<file path="config.mk">
export PLATFORM = asap7
export DESIGN_NAME = sync_fifo_flags
export DESIGN_NICKNAME = d
export VERILOG_FILES = /design/src/rtl/sync_fifo_flags.sv
export SDC_FILE = /design/constraint.sdc
export NUM_CORES = 1
export LEC_CHECK = 0
export BUFFER_PORTS_ARGS = -buffer_cell BUFx3_ASAP7_75t_R
export CORE_MARGIN = 1
export CORE_UTILIZATION = 45
export CORNER = TC
export CTS_CLUSTER_DIAMETER = 40
export CTS_CLUSTER_SIZE = 40
export DETAILED_ROUTE_END_ITERATION = 10
export GPL_ROUTABILITY_DRIVEN = 0
export SETUP_SLACK_MARGIN = 10.0
export SLEW_MARGIN = 25
export SYNTH_ARGS = -nofsm -noshare
export SYNTH_HDL_FRONTEND = slang
export SYNTH_SLANG_ARGS = --single-unit
</file>
<file path="constraint.sdc">
# times in ps, capacitances in fF
create_clock -name CLK -period 370 [get_ports CLK]
set_input_delay 0 -clock CLK [delete_from_list [all_inputs] [get_ports CLK]]
set_output_delay 0 -clock CLK [all_outputs]
set_load 10 [all_outputs]
</file>
<file path="src/rtl/sync_fifo_flags.sv">
// Synchronous FIFO with arbitrary depth, occupancy count, almost-full/empty flags,
// selectable standard / first-word-fall-through read and sticky error flags.
module sync_fifo_flags #(
    parameter int FIFO_WIDTH    = 8,
    parameter int FIFO_DEPTH    = 8,
    parameter int AFULL_THRESH  = FIFO_DEPTH - 2,
    parameter int AEMPTY_THRESH = 2,
    parameter bit FWFT          = 1'b0
) (
    input  logic                            CLK,
    input  logic                            RST,
    input  logic [FIFO_WIDTH-1:0]           Data_in,
    input  logic                            Wr_Req,
    input  logic                            Rd_Req,
    input  logic                            Clr_Err,
    output logic [FIFO_WIDTH-1:0]           Data_out,
    output logic                            Rd_Valid,
    output logic                            Full,
    output logic                            Empty,
    output logic                            Almost_Full,
    output logic                            Almost_Empty,
    output logic [$clog2(FIFO_DEPTH+1)-1:0] Count,
    output logic                            Overflow,
    output logic                            Underflow
);

    localparam int PW = $clog2(FIFO_DEPTH);
    localparam int CW = $clog2(FIFO_DEPTH + 1);
    localparam logic [PW-1:0] LAST_IDX = PW'(FIFO_DEPTH - 1);
    localparam logic [CW-1:0] DEPTH_C  = CW'(FIFO_DEPTH);
    localparam logic [CW-1:0] AFULL_C  = CW'(AFULL_THRESH);
    localparam logic [CW-1:0] AEMPTY_C = CW'(AEMPTY_THRESH);

    logic [FIFO_WIDTH-1:0] mem [0:FIFO_DEPTH-1];
    logic [PW-1:0]         wr_ptr;
    logic [PW-1:0]         rd_ptr;
    logic [CW-1:0]         count_q;
    logic [CW-1:0]         count_next;
    logic                  full_q;
    logic                  empty_q;
    logic                  wr_en;
    logic                  rd_en;

    // Requests are qualified by the pre-edge flags: a write while full or a read
    // while empty is dropped (and flagged); neither side is ever back-pressured.
    assign wr_en = Wr_Req & ~full_q;
    assign rd_en = Rd_Req & ~empty_q;

    always_comb begin
        count_next = count_q;
        if (wr_en && !rd_en)
            count_next = count_q + CW'(1);
        else if (rd_en && !wr_en)
            count_next = count_q - CW'(1);
    end

    // Flags are registered from the next count so they line up with Count.
    always_ff @(posedge CLK) begin
        if (RST) begin
            wr_ptr       <= '0;
            rd_ptr       <= '0;
            count_q      <= '0;
            full_q       <= 1'b0;
            empty_q      <= 1'b1;
            Almost_Full  <= 1'b0;
            Almost_Empty <= 1'b1;
            Overflow     <= 1'b0;
            Underflow    <= 1'b0;
        end else begin
            if (wr_en)
                wr_ptr <= (wr_ptr == LAST_IDX) ? '0 : wr_ptr + PW'(1);
            if (rd_en)
                rd_ptr <= (rd_ptr == LAST_IDX) ? '0 : rd_ptr + PW'(1);
            count_q      <= count_next;
            full_q       <= (count_next == DEPTH_C);
            empty_q      <= (count_next == '0);
            Almost_Full  <= (count_next >= AFULL_C);
            Almost_Empty <= (count_next <= AEMPTY_C);
            if (Wr_Req && full_q)
                Overflow <= 1'b1;
            else if (Clr_Err)
                Overflow <= 1'b0;
            if (Rd_Req && empty_q)
                Underflow <= 1'b1;
            else if (Clr_Err)
                Underflow <= 1'b0;
        end
    end

    // Storage is never cleared; reset only blocks a write on that edge.
    always_ff @(posedge CLK) begin
        if (!RST && wr_en)
            mem[wr_ptr] <= Data_in;
    end

    generate
        if (FWFT) begin : g_fwft
            assign Data_out = mem[rd_ptr];
            assign Rd_Valid = ~empty_q;
        end else begin : g_std
            logic [FIFO_WIDTH-1:0] data_q;
            logic                  valid_q;
            always_ff @(posedge CLK) begin
                if (RST) begin
                    data_q  <= '0;
                    valid_q <= 1'b0;
                end else begin
                    valid_q <= rd_en;
                    if (rd_en)
                        data_q <= mem[rd_ptr];
                end
            end
            assign Data_out = data_q;
            assign Rd_Valid = valid_q;
        end
    endgenerate

    assign Full  = full_q;
    assign Empty = empty_q;
    assign Count = count_q;

endmodule
</file>
After elaboration in Yosys (flattened, before gate mapping)
Memory sizes are Yosys's and may differ from the RTL's. A register that Yosys moved wholly into a read port is not among the register bits.
Cells that the tools add are included.
Storage, ports and cells
  RAM bits: 64
  output and inout bits: 19
  memories kept: 1
  input port bits: 13
  register bits: 17
  logic and storage cells: 44
Operators by class
  reduce and logical (&&, ||, !) cells: 11
  bitwise gates (word level): 4
  eq/ne operators: 3
  magnitude comparators: 2
  mux-type cells: 9
  add/sub/neg operators: 4
Memory list
  mem: words 8, bits a word 8, rd ports 1, clocked after memory_dff 1, write ports 1, line 34  | logic [FIFO_WIDTH-1:0] mem [0:FIFO_DEPTH-1];
Operators with widths (number)
  4-bit 2-to-1 mux: 2
  3-bit by 1-bit adder with 3-bit output (second input constant): 2
  3-bit equality test (second input constant): 2
  3-bit 2-to-1 mux: 2
  1-bit logical AND: 5
  1-bit 2-to-1 mux: 5
  4-bit by 1-bit adder with 4-bit output (second input constant): 1
  4-bit equality test (second input constant): 1
  4-bit by 3-bit >= comparator with 1-bit output (second input constant): 1
  4-bit by 2-bit <= comparator with 1-bit output (second input constant): 1
  4-bit zero test: 1
  2-bit nonzero test: 2
  4-bit by 1-bit subtractor with 4-bit output (second input constant): 1
  1-bit zero test: 3
  1-bit AND: 2
  1-bit NOT: 2

Depth between registers and ports, before layout
Gate-level depths: netlist (run 1).
  depth in word-level cells: 7
  mapped depth: 8
  gate-level depth less buffers: 5

Worst setup path before layout (run 1)
No wires, ideal clock.
  path kind: register to register
  start point: register count_q[2], in the netlist Count[2]
  end point: register full_q, in the netlist Full
  required time: 352.5 ps
  data arrival time: 247.7 ps
  stages on the path, launching flop included: 6
  path buffers: 0
  clock period less this slack: 265.2 ps
  path slack: 104.8 ps
  setup time: 17.5 ps
  path through: DFFHQNx1 > INVx1 > AND5x1 > OR4x1 > NAND2x1 > AND2x2
On the way
  word-level cells in the longest chain between the ends: 4
  elaborated cells between the ends (all ways): 5
  classes of those cells: add/sub (2); eq/ne (1); mux (2)
RTL lines
  start: declaration: line 37  | logic [CW-1:0] count_q;
  start signal: assignment: line 74  | count_q <= count_next;
  4-bit by 1-bit subtractor with 4-bit output: line 54  | count_next = count_q - CW'(1);
  4-bit 2-to-1 mux: line 53  | else if (rd_en && !wr_en)
  4-bit 2-to-1 mux *: line 51  | if (wr_en && !rd_en)
  4-bit equality test *: line 75  | full_q <= (count_next == DEPTH_C);
  end signal: assignment: line 75
  end: declaration: line 39  | logic full_q;
Mark *: on every way between the ends. The rest lies on a longest branch, timed or not.
A chain may end at the register's enable or synchronous reset.

Worst setup path in the final report (run 1)
  start point: register full_q, in the netlist Full
  end point: memory mem[1][6]
On the way
  word-level cells in the longest chain between the ends: 5
RTL lines
  1-bit NOT: line 46  | assign wr_en = Wr_Req & ~full_q;
  1-bit AND: line 46
  1-bit logical AND: line 92  | if (!RST && wr_en)
  1-bit 2-to-1 mux: line 92
  1-bit 2-to-1 mux (not written as such): line 93  | mem[wr_ptr] <= Data_in;
  end: declaration: line 34
Every way passes these cells.

==> flow_summary.yaml, run 1 <==
yosys:
  avgSynthCellArea_um2: 0.1305
  synth-seq-cells: 89
  synth.distinct_cells: 24
  synthesis.area_um2: 59.88
  synthCells: 459
  synth_top_area_cell: "DFFHQNx1"
  synth_nets: 472
  yosys_warnings: 1
  yosysMostFrequentCell: "NAND2x1"
  synth_ff_type: "DFFHQNx1"
  async_flop_share_pct: 0
  ys_seq_area_share_pct: 43.34
  synth_top_area_share_pct: 43.34
  synth.area.top_cells: "DFFHQNx1 (43%), NAND2x1 (14%), OA21x2 (9.5%), OA211x2 (6.6%), INVx1 (4.2%)"
  synth_common_cells: "NAND2x1 (93), DFFHQNx1 (89), INVx1 (57)"
setup_path:
  cp_num_buf_inv: 1
  cp_max_fo: 16
  path_delay_family: "simple AND/OR/NAND/NOR gates"
  worst-path-stages: 6
  arrival_ps: 368
  worstSetupStartpoint: "Full$_SDFF_PP0_"
  crit_path_end: "mem[1][6]$_DFFE_PP_"
  r2r-end: "mem[1][6]$_DFFE_PP_"
  max_stage_delay_ps: 79
  cpMaxStageDelayCell: "NOR3x1"
  end_kind: "flip-flop"
  ff2ff_path_depth: 6
  reg2reg_slack_ps: 65
  path_class: "reg -> reg"
  path_cells: "NAND2x2, OR3x1, NOR3x1, NOR2x1, AO21x1, BUFx2"
  required_ps: 433
  r2r_start: "Full$_SDFF_PP0_"
  startpoint_type: "flip-flop"
placed_design:
  io_buffers: 31
  dp_hpwl_um: 681.8
  pre_cts_slack_ps: 68.93
layout:
  area_delta_synth_final_pct: 12.42
  num-nets-final: 533
  drive_above_1_share_pct: 39.43
  utilization_pct: 51.61
  antennaDiodeCount: 0
  seq_area_um2: 25.97
  nFillCells: 724
  multi_input_area_um2: 28.12
power:
  powerDensity_nw_per_um2: 12870
  p_leak_nw: 62.35
  vdd_drop_max_v: 0.003569
sta:
  finalWorstSetupSlack_ps: 64.83
  fmax_mhz: 3277
  slew_violations: 0
  setup_viol: 0
  final.setup.tns_ps: 0
  period_share_pct: 82.48
  period_minus_slack_ps: 305.2
  hold_viol_final: 0
  worst_clock_skew_ps: 3.816
  max-slew-margin-rel_pct: 50.17
  holdWs_ps: 4.695
  tightestPinTransition_ps: 159.5
  rsz0062_at_grt: "false"
drt:
  wl_per_cell_um: 1.744
  top_layer: "M5"
  wl_m4_um: 67
  wl_m2_um: 481
  drtAntennaViolNets: 0
  first_pass_iters: 2
  dr.first_iter.drc_count: 122
  via_per_inst: 6.289
  drt-total-wl_um: 1062
  vias: 3830
  m3WireLength_um: 489
  drc_errors: 0
cts:
  cts_sinks: 89
  htreeDepth: 3
  clkTransAtPathRegs_ps: 25
  cts_resized: 0
  root_buffer: "BUFx4"
  cts_setup_buffers: 0
  clockBufferDepth: 2
  clock_latency_ps: 65
  cts_tree: "done"
  numCtsBuffers: 9
  holdBufCountCts: 41
global_routing:
  overflow: 0
  grtUsageTotal_pct: 7.397
  grt_max_degree: 67
  first_global_vias: 3534
  grt_pass1_wl_um: 1688
flow_run:
  maxCapViolCount: 0
status:
  outcome: "completed"
floorplan:
  dieArea_um2: 183.2
  start_util_pct: 45.91
  rows: 42
  core_area_um2: 130.4
  die_w_um: 13.54
  ios: 32
  die_y_um: 13.54
hold_path:
  min_from: "RST"
  hold_class: "in -> reg"
## flip-flops by register name, summed over array words and instances, names as in the netlist
name,flops
mem,64
Data_out,8
Count,4
rd_ptr,3
wr_ptr,3
Almost_Empty,1
Almost_Full,1
Empty,1
Full,1
Overflow,1
Rd_Valid,1
Underflow,1
## power breakdown
part	internal (W)	switching, W
logic	0.000136	0.000123
registers	0.000376	0.0000427
clock network	0.0000910	0.0000974
total	0.000603	0.000264
## cell families after synthesis
family	after synthesis	synth area share (%)
simple gates	160	23.93
buf+inv	85	9.691
compound gates	119	21.43
xor+xnor	6	1.607
flops	89	43.34
## worst register-to-register path, stage delays in order, from the launching register on
cell,delay [ps]
DFFHQNx1,74
NAND2x2,28
OR3x1,47
NOR3x1,80
NOR2x1,31
AO21x1,27
BUFx2,20
## metal layers
layer,vias up,GRT usage (%)
M6,0,0
M7,-,0
M3,130,14.20
M4,20,1.899
M2,2055,17.47
M5,0,2.608
M1,1625,-
## area by class of cell
class	instances	share of cell area, %
Multi-Input combinational cell	285	41.78
Sequential cell	89	38.57
Timing Repair Buffer	78	9.378
Inverter	57	3.704
Tap cell	84	3.639
Clock buffer	14	2.642
Clock inverter	2	0.2816
## metrics by stage
stage / cells / total power, W / area [um2]
2_1_floorplan: 459 / 0.0006375 / 59.88
6_report: 609 / 0.0008664 / 67.32
5_1_grt: 609 / 0.0008932 / 67.32
3_5_place_dp: 550 / 0.0006734 / 62.21
3_3_place_gp: 550 / 0.0006722 / 62.21
4_1_cts: 607 / 0.0008706 / 67.17
## placed cells by master (no fill, tap or decap), types with 2 or more instances in the layout
| master | instances |
|---|---|
| AND2x2 | 14 |
| AND3x1 | 5 |
| AND4x1 | 3 |
| AO21x1 | 13 |
| AO22x1 | 10 |
| AOI21x1 | 2 |
| BUFx2 | 44 |
| BUFx3 | 33 |
| BUFx4 | 9 |
| BUFx4f | 3 |
| BUFx6f | 2 |
| DFFHQNx1 | 88 |
| INVx1 | 57 |
| NAND2x1 | 93 |
| NOR2x1 | 20 |
| OA211x2 | 34 |
| OA21x2 | 56 |
| OAI21x1 | 4 |
| OR3x1 | 12 |
| OR4x1 | 9 |
| XNOR2x2 | 6 |
## worst min path at each step
stage | to | cells past startpoint
detailed placement | mem[1][3]$_DFFE_PP_ | 2
global placement | mem[1][3]$_DFFE_PP_ | 2
floorplan | Count[1]$_SDFF_PP0_ | 1
global route | Count[3]$_SDFF_PP0_ | 5
CTS | mem[6][0]$_DFFE_PP_ | 4
finish | Count[3]$_SDFF_PP0_ | 5
No activity file was read; power rests on OpenSTA's default activity.
==> inputs of run 2 (changes only) <==
==> constraint.sdc (replaced) <==
# times in ps, capacitances in fF
create_clock -name CLK -period 290 [get_ports CLK]
set_input_delay 0 -clock CLK [delete_from_list [all_inputs] [get_ports CLK]]
set_output_delay 0 -clock CLK [all_outputs]
set_load 10 [all_outputs]
==> run 2 against run 1 <==
  * Register-to-register slack got worse by 43 ps
  * Die area did not move
  * Cell area rose by 1.5%
  * Power rose by 29%
  * Clock skew rose by 0.36 ps
  * Wire length rose by 1.1%
  * Setup slack got worse by 43 ps
  * Clock power rose by 33%
  * Count of clock-buffer cells in the layout did not move
  * Via count rose by 3.4%
  * Maximum frequency rose by 14%
  * Critical path type unchanged
==> flow_summary.yaml, run 2 (synthesis gave the netlist of run 1 again) <==
power:
  p_leak_nw: 64.26
  p_int_w: 0.0007794
  p_seq_share_pct: 47.7
  sw_frac_of_total_pct: 30.23
  p_total_w: 0.001117
  comb_power_share_pct: 30.0
  p_clk_share_pct: 22.3
  p_switching_w: 0.0003378
  powerDensity_nw_per_um2: 16350
  vdd_drop_max_v: 0.004915
setup_path:
  cp_max_fo: 16
  path_delay_family: "simple AND/OR/NAND/NOR gates"
  arrival_ps: 323
  reg2reg_slack_ps: 22
  worst_path_most_repeated_cell: "OR3x1"
  worstSetupStartpoint: "Full$_SDFF_PP0_"
  end_kind: "flip-flop"
  startpoint_type: "flip-flop"
  crit_path_end: "mem[5][7]$_DFFE_PP_"
  required_ps: 345
  r2r_start: "Full$_SDFF_PP0_"
  cpMaxStageDelayCell: "DFFHQNx1"
  path_cells: "NAND2x2, OR3x1, OR3x1, BUFx3, NAND2x1, OA21x2, BUFx2"
  worst-path-stages: 7
  path_class: "reg -> reg"
  ff2ff_path_depth: 7
  r2r-end: "mem[5][7]$_DFFE_PP_"
  max_stage_delay_ps: 75
  cp_num_buf_inv: 2
cts:
  clkTransAtPathRegs_ps: 26
  cts_sinks: 89
  numCtsBuffers: 9
  root_buffer: "BUFx4"
  cts_resized: 0
  htreeDepth: 3
  clock_latency_ps: 65
  cts_setup_buffers: 0
  cts_tree: "done"
  clockBufferDepth: 2
placed_design:
  pre_cts_slack_ps: 34.55
  place_inst: 560
  io_buffers: 31
  dpl_cell_area_um2: 63.03
  dp_hpwl_um: 689.1
layout:
  largest_register: "mem"
  layout_commonest_cell: "NAND2x1"
  layout.cells.most_common_list: "NAND2x1 (93), DFFHQNx1 (88), INVx1 (57), OA21x2 (56), BUFx2 (46)"
  nFillCells: 723
  largest_reg_flops: 64
  fin_cells: 621
  num-nets-final: 545
  antennaDiodeCount: 0
  area_delta_synth_final_pct: 14.15
  stdcell_area_um2: 68.35
  drive_above_1_share_pct: 40.78
sta:
  tightestPinTransition_ps: 129.8
  rsz0062_at_grt: "false"
  worst_clock_skew_ps: 4.179
  setup_viol: 0
  hold_viol_final: 0
  period_minus_slack_ps: 268.3
  period_share_pct: 92.53
  slew_violations: 0
  final.setup.tns_ps: 0
  max-slew-margin-rel_pct: 59.44
  fmax_mhz: 3727
  finalWorstSetupSlack_ps: 21.66
hold_path:
  hold_class: "in -> reg"
  min_from: "Clr_Err"
global_routing:
  grt_max_degree: 67
  grt_pass1_wl_um: 1698
  first_global_vias: 3488
  overflow: 0
  grtUsageTotal_pct: 7.433
drt:
  drc_errors: 0
  first_pass_iters: 4
  drt-total-wl_um: 1074
  dr.first_iter.drc_count: 84
  drtAntennaViolNets: 0
  vias: 3959
  via_per_inst: 6.375
  wl_per_cell_um: 1.729
floorplan:
  ios: 32
  die_w_um: 13.54
  core_area_um2: 130.4
  die_y_um: 13.54
  start_util_pct: 45.91
  dieArea_um2: 183.2
  rows: 42
flow_run:
  maxCapViolCount: 0
status:
  outcome: "completed"
==> run 2: cell types whose count changed in the layout (fill, tap and decap cells not counted), sizes merged <==
| cell | delta |
|---|---|
| BUF | +12 |
==> run 2: worst min path at each step <==
stage	end	slack (ps)	cells after the start
6_report	Overflow$_SDFFE_PP0P_	5	6
5_1_grt	Overflow$_SDFFE_PP0P_	3	6
4_1_cts	mem[4][1]$_DFFE_PP_	0.002	4
3_5_place_dp	Count[1]$_SDFF_PP0_	34	2
3_3_place_gp	mem[1][4]$_DFFE_PP_	34	2
2_1_floorplan	Count[1]$_SDFF_PP0_	-4	1
==> run 2: final cells by class <==
class	count	area (um2)	share of cell area (%)
multi-input cells	285	28.12	41.15
flip-flops and latches	89	25.97	37.99
repair buffers	90	7.275	10.64
inverters	57	2.493	3.648
well taps	84	2.449	3.584
clock buffers	14	1.866	2.730
clock inverters	2	0.1750	0.2560
==> run 2: through the flow <==
step | hold slack (ps) | utilization [%]
after global routing | 3.077 | 52.40
after floorplan | -4.148 | -
after detailed placement | 33.60 | 48.32
after CTS | 0.002283 | 52.35
final | 5.170 | 52.40
after global placement | 33.83 | 48.32
==> run 2: worst reg2reg max path, delay by kind of cell (launching register included) <==
family | cells | stage delay, ps
buffers and inverters | 2 | 53
AND/OR/NAND/NOR | 4 | 109
flip-flops | 1 | 75
AO/OA/AOI/OAI | 1 | 23
==> run 2: power by group through the flow <==
| stage | clock network (W) | registers [W] | logic [W] |
|---|---|---|---|
| after floorplan | 0 | 0.000542 | 0.000271 |
| after global placement | 0 | 0.000550 | 0.000311 |
| after detailed placement | 0 | 0.000550 | 0.000311 |
| after CTS | 0.000253 | 0.000534 | 0.000336 |
| after global routing | 0.000263 | 0.000538 | 0.000351 |
| final | 0.000250 | 0.000533 | 0.000335 |
==> run 2: what timing repair did <==
item,in CTS,in global routing
endpoints found under the hold margin,81,6
hold buffers,44,1
setup endpoints to repair,0,0
==> run 2: metal layers <==
layer | wire length, um | global-route usage, % | vias up
M1 | - | - | 1649
M5 | 22 | 2.608 | 0
M6 | 0 | 0 | 0
M2 | 494 | 18.16 | 2155
M3 | 491 | 13.71 | 133
M4 | 65 | 2.031 | 22
M7 | 0 | 0 | -
==> inputs of run 3 (changes only) <==
--- a/config.mk
+++ b/config.mk
@@ -5,6 +5,7 @@
 export SDC_FILE = /design/constraint.sdc
 export NUM_CORES = 1
 export LEC_CHECK = 0
+export ABC_AREA = 1
 export BUFFER_PORTS_ARGS = -buffer_cell BUFx3_ASAP7_75t_R
 export CORE_MARGIN = 1
 export CORE_UTILIZATION = 45
==> run 3 against run 2 <==
  * Combinational power grew 62%
  * Maximum frequency shrank 1.4%
  * Die area grew 1.8%
  * Global-route usage grew 0.88 points
  * Critical path type unchanged
  * Largest cell class unchanged
  * Highest routed layer unchanged
==> flow_summary.yaml, run 3 <==
power:
  p_switching_w: 0.0004850
  p_int_w: 0.0009319
  powerDensity_nw_per_um2: 20410
  p_seq_share_pct: 44.1
  p_clk_share_pct: 17.6
  vdd_drop_max_v: 0.005382
  p_leak_nw: 62.03
  comb_power_share_pct: 38.3
  sw_frac_of_total_pct: 34.23
sta:
  period_minus_slack_ps: 272.0
  holdWs_ps: 7.451
  setup_viol: 0
  hold_viol_final: 0
  period_share_pct: 93.81
  worst_clock_skew_ps: 4.618
  tightestPinTransition_ps: 118.5
  slew_violations: 0
  rsz0062_at_grt: "false"
  max-slew-margin-rel_pct: 62.98
  final.setup.tns_ps: 0
  fmax_mhz: 3676
layout:
  nFillCells: 699
  largest_reg_flops: 64
  antennaDiodeCount: 0
  drive_above_1_share_pct: 26.79
  largest_register: "mem"
  stdcell_area_um2: 69.42
  layout_commonest_cell: "AO21x1"
  num-nets-final: 554
  area_delta_synth_final_pct: 13.52
  utilization_pct: 52.72
  layout.cells.most_common_list: "AO21x1 (128), DFFHQNx1 (89), NOR2x1 (89), BUFx3 (50), BUFx2 (44)"
setup_path:
  r2r-end: "mem[1][3]$_DFFE_PP_"
  path_class: "reg -> reg"
  reg2reg_slack_ps: 18
  cp_num_buf_inv: 2
  path_cells: "NAND2x2, NOR2x2, AND2x4, AND3x1, BUFx3, NOR2x1, AO21x1, BUFx2"
  path_delay_family: "simple AND/OR/NAND/NOR gates"
  max_stage_delay_ps: 69
  cpMaxStageDelayCell: "DFFHQNx1"
  arrival_ps: 326
  worstSetupStartpoint: "Full$_SDFF_PP0_"
  startpoint_type: "flip-flop"
  r2r_start: "Full$_SDFF_PP0_"
  ff2ff_path_depth: 8
  end_kind: "flip-flop"
  required_ps: 344
  cp_max_fo: 16
floorplan:
  ios: 32
  dieArea_um2: 186.5
  die_w_um: 13.66
  rows: 42
  core_area_um2: 131.7
  start_util_pct: 46.45
  die_y_um: 13.66
cts:
  clock_latency_ps: 65
  numCtsBuffers: 9
  clockBufferDepth: 2
  htreeDepth: 3
  cts_tree: "done"
  cts_sinks: 89
  root_buffer: "BUFx4"
  clkTransAtPathRegs_ps: 26
placed_design:
  dp_hpwl_um: 799.3
  dpl_cell_area_um2: 64.24
  io_buffers: 31
flow_run:
  maxCapViolCount: 0
global_routing:
  grt_pass1_wl_um: 1892
  overflow: 0
  grtUsageTotal_pct: 8.311
  grt_max_degree: 35
  first_global_vias: 3947
drt:
  wl_m2_um: 485
  via_per_inst: 6.420
  wl_per_cell_um: 1.886
  vias: 4038
  dr.first_iter.drc_count: 114
  drt-total-wl_um: 1186
  drc_errors: 0
  m3WireLength_um: 580
  wl_m4_um: 90
  first_pass_iters: 4
  drtAntennaViolNets: 0
yosys:
  synth-seq-cells: 89
  yosysMostFrequentCell: "AO21x1"
  async_flop_share_pct: 0
  synth_top_area_cell: "DFFHQNx1"
  synth.area.top_cells: "DFFHQNx1 (42%), AO21x1 (18%), NOR2x1 (13%), AOI21x1 (5.0%), BUFx12f (2.6%)"
  synth_top_area_share_pct: 42.44
  synth.distinct_cells: 26
  synthesis.area_um2: 61.15
  avgSynthCellArea_um2: 0.1312
  synth_ff_type: "DFFHQNx1"
  synth_nets: 479
  synthCells: 466
  synth_common_cells: "AO21x1 (128), DFFHQNx1 (89), NOR2x1 (89)"
  yosys_warnings: 1
  ys_seq_area_share_pct: 42.44
status:
  outcome: "completed"
hold_path:
  hold_class: "in -> reg"
  whs_path_depth: 5
  whs_endpoint: "Almost_Empty$_SDFF_PP1_"
  min_from: "RST"
[run 3: repair_timing]
item,CTS,global route
setup buffers,0,1
setup endpoints to repair,0,2
hold buffers,41,1
endpoints found under the hold margin,87,1
resized for setup,0,0
[run 3: worst register-to-register path, stage delays in order, from the launching register on]
cell      delay [ps]
DFFHQNx1          69
NAND2x2           35
NOR2x2            25
AND2x4            26
AND3x1            16
BUFx3             33
NOR2x1            22
AO21x1            18
BUFx2             18
[run 3: stage by stage]
step / std cells / setup slack (ps) / total power, W
after floorplan: 466 / 12.85 / 0.001091
after global placement: 571 / 39.98 / 0.001159
after detailed placement: 571 / 34.38 / 0.001163
after CTS: 627 / 22.64 / 0.001422
after global routing: 629 / 10.95 / 0.001466
final: 629 / 17.95 / 0.001417
[run 3: worst max-delay path by stage]
stage,endpoint,slack [ps],depth (start not counted)
6_report,mem[1][3]$_DFFE_PP_,18,8
2_1_floorplan,Empty$_SDFF_PP1_,13,9
3_5_place_dp,mem[7][2]$_DFFE_PP_,34,7
4_1_cts,mem[7][0]$_DFFE_PP_,23,8
3_3_place_gp,mem[7][7]$_DFFE_PP_,40,7
5_1_grt,mem[1][3]$_DFFE_PP_,11,8
[run 3: cell type report]
| type | count | area (um2) | area share (%) |
|---|---|---|---|
| multi-input combinational | 316 | 29.85 | 43.00 |
| inverter | 31 | 1.414 | 2.037 |
| tap | 84 | 2.449 | 3.529 |
| sequential | 89 | 25.95 | 37.39 |
| timing repair buffer | 94 | 7.727 | 11.13 |
| clock buffer | 15 | 2.027 | 2.920 |
[run 3: cells by family after synthesis]
group	count (synthesis)	share of synthesized area (%)
AOI/OAI and AO/OA	177	27.30
xor gates and xnor gates	2	0.5246
buffers and inverters	61	8.751
DFF	89	42.44
and+or+nand+nor	137	20.98
[run 3: power groups by stage]
stage          Clock (W)  Sequential, W  Combinational, W
2_1_floorplan          0       0.000630          0.000461
3_3_place_gp           0       0.000641          0.000518
3_5_place_dp           0       0.000641          0.000522
4_1_cts         0.000253       0.000625          0.000544
5_1_grt         0.000264       0.000631          0.000570
6_report        0.000249       0.000625          0.000543
[run 3: per-layer routing]
| metal | global-route usage, % | part of all wire, % | vias to the layer above |
|---|---|---|---|
| M1 | - | - | 1684 |
| M2 | 18.54 | 41 | 2152 |
| M3 | 17.01 | 49 | 170 |
| M4 | 1.980 | 7.6 | 32 |
| M5 | 2.888 | 2.4 | 0 |
| M6 | 0 | 0 | 0 |
| M7 | 0 | 0 | - |
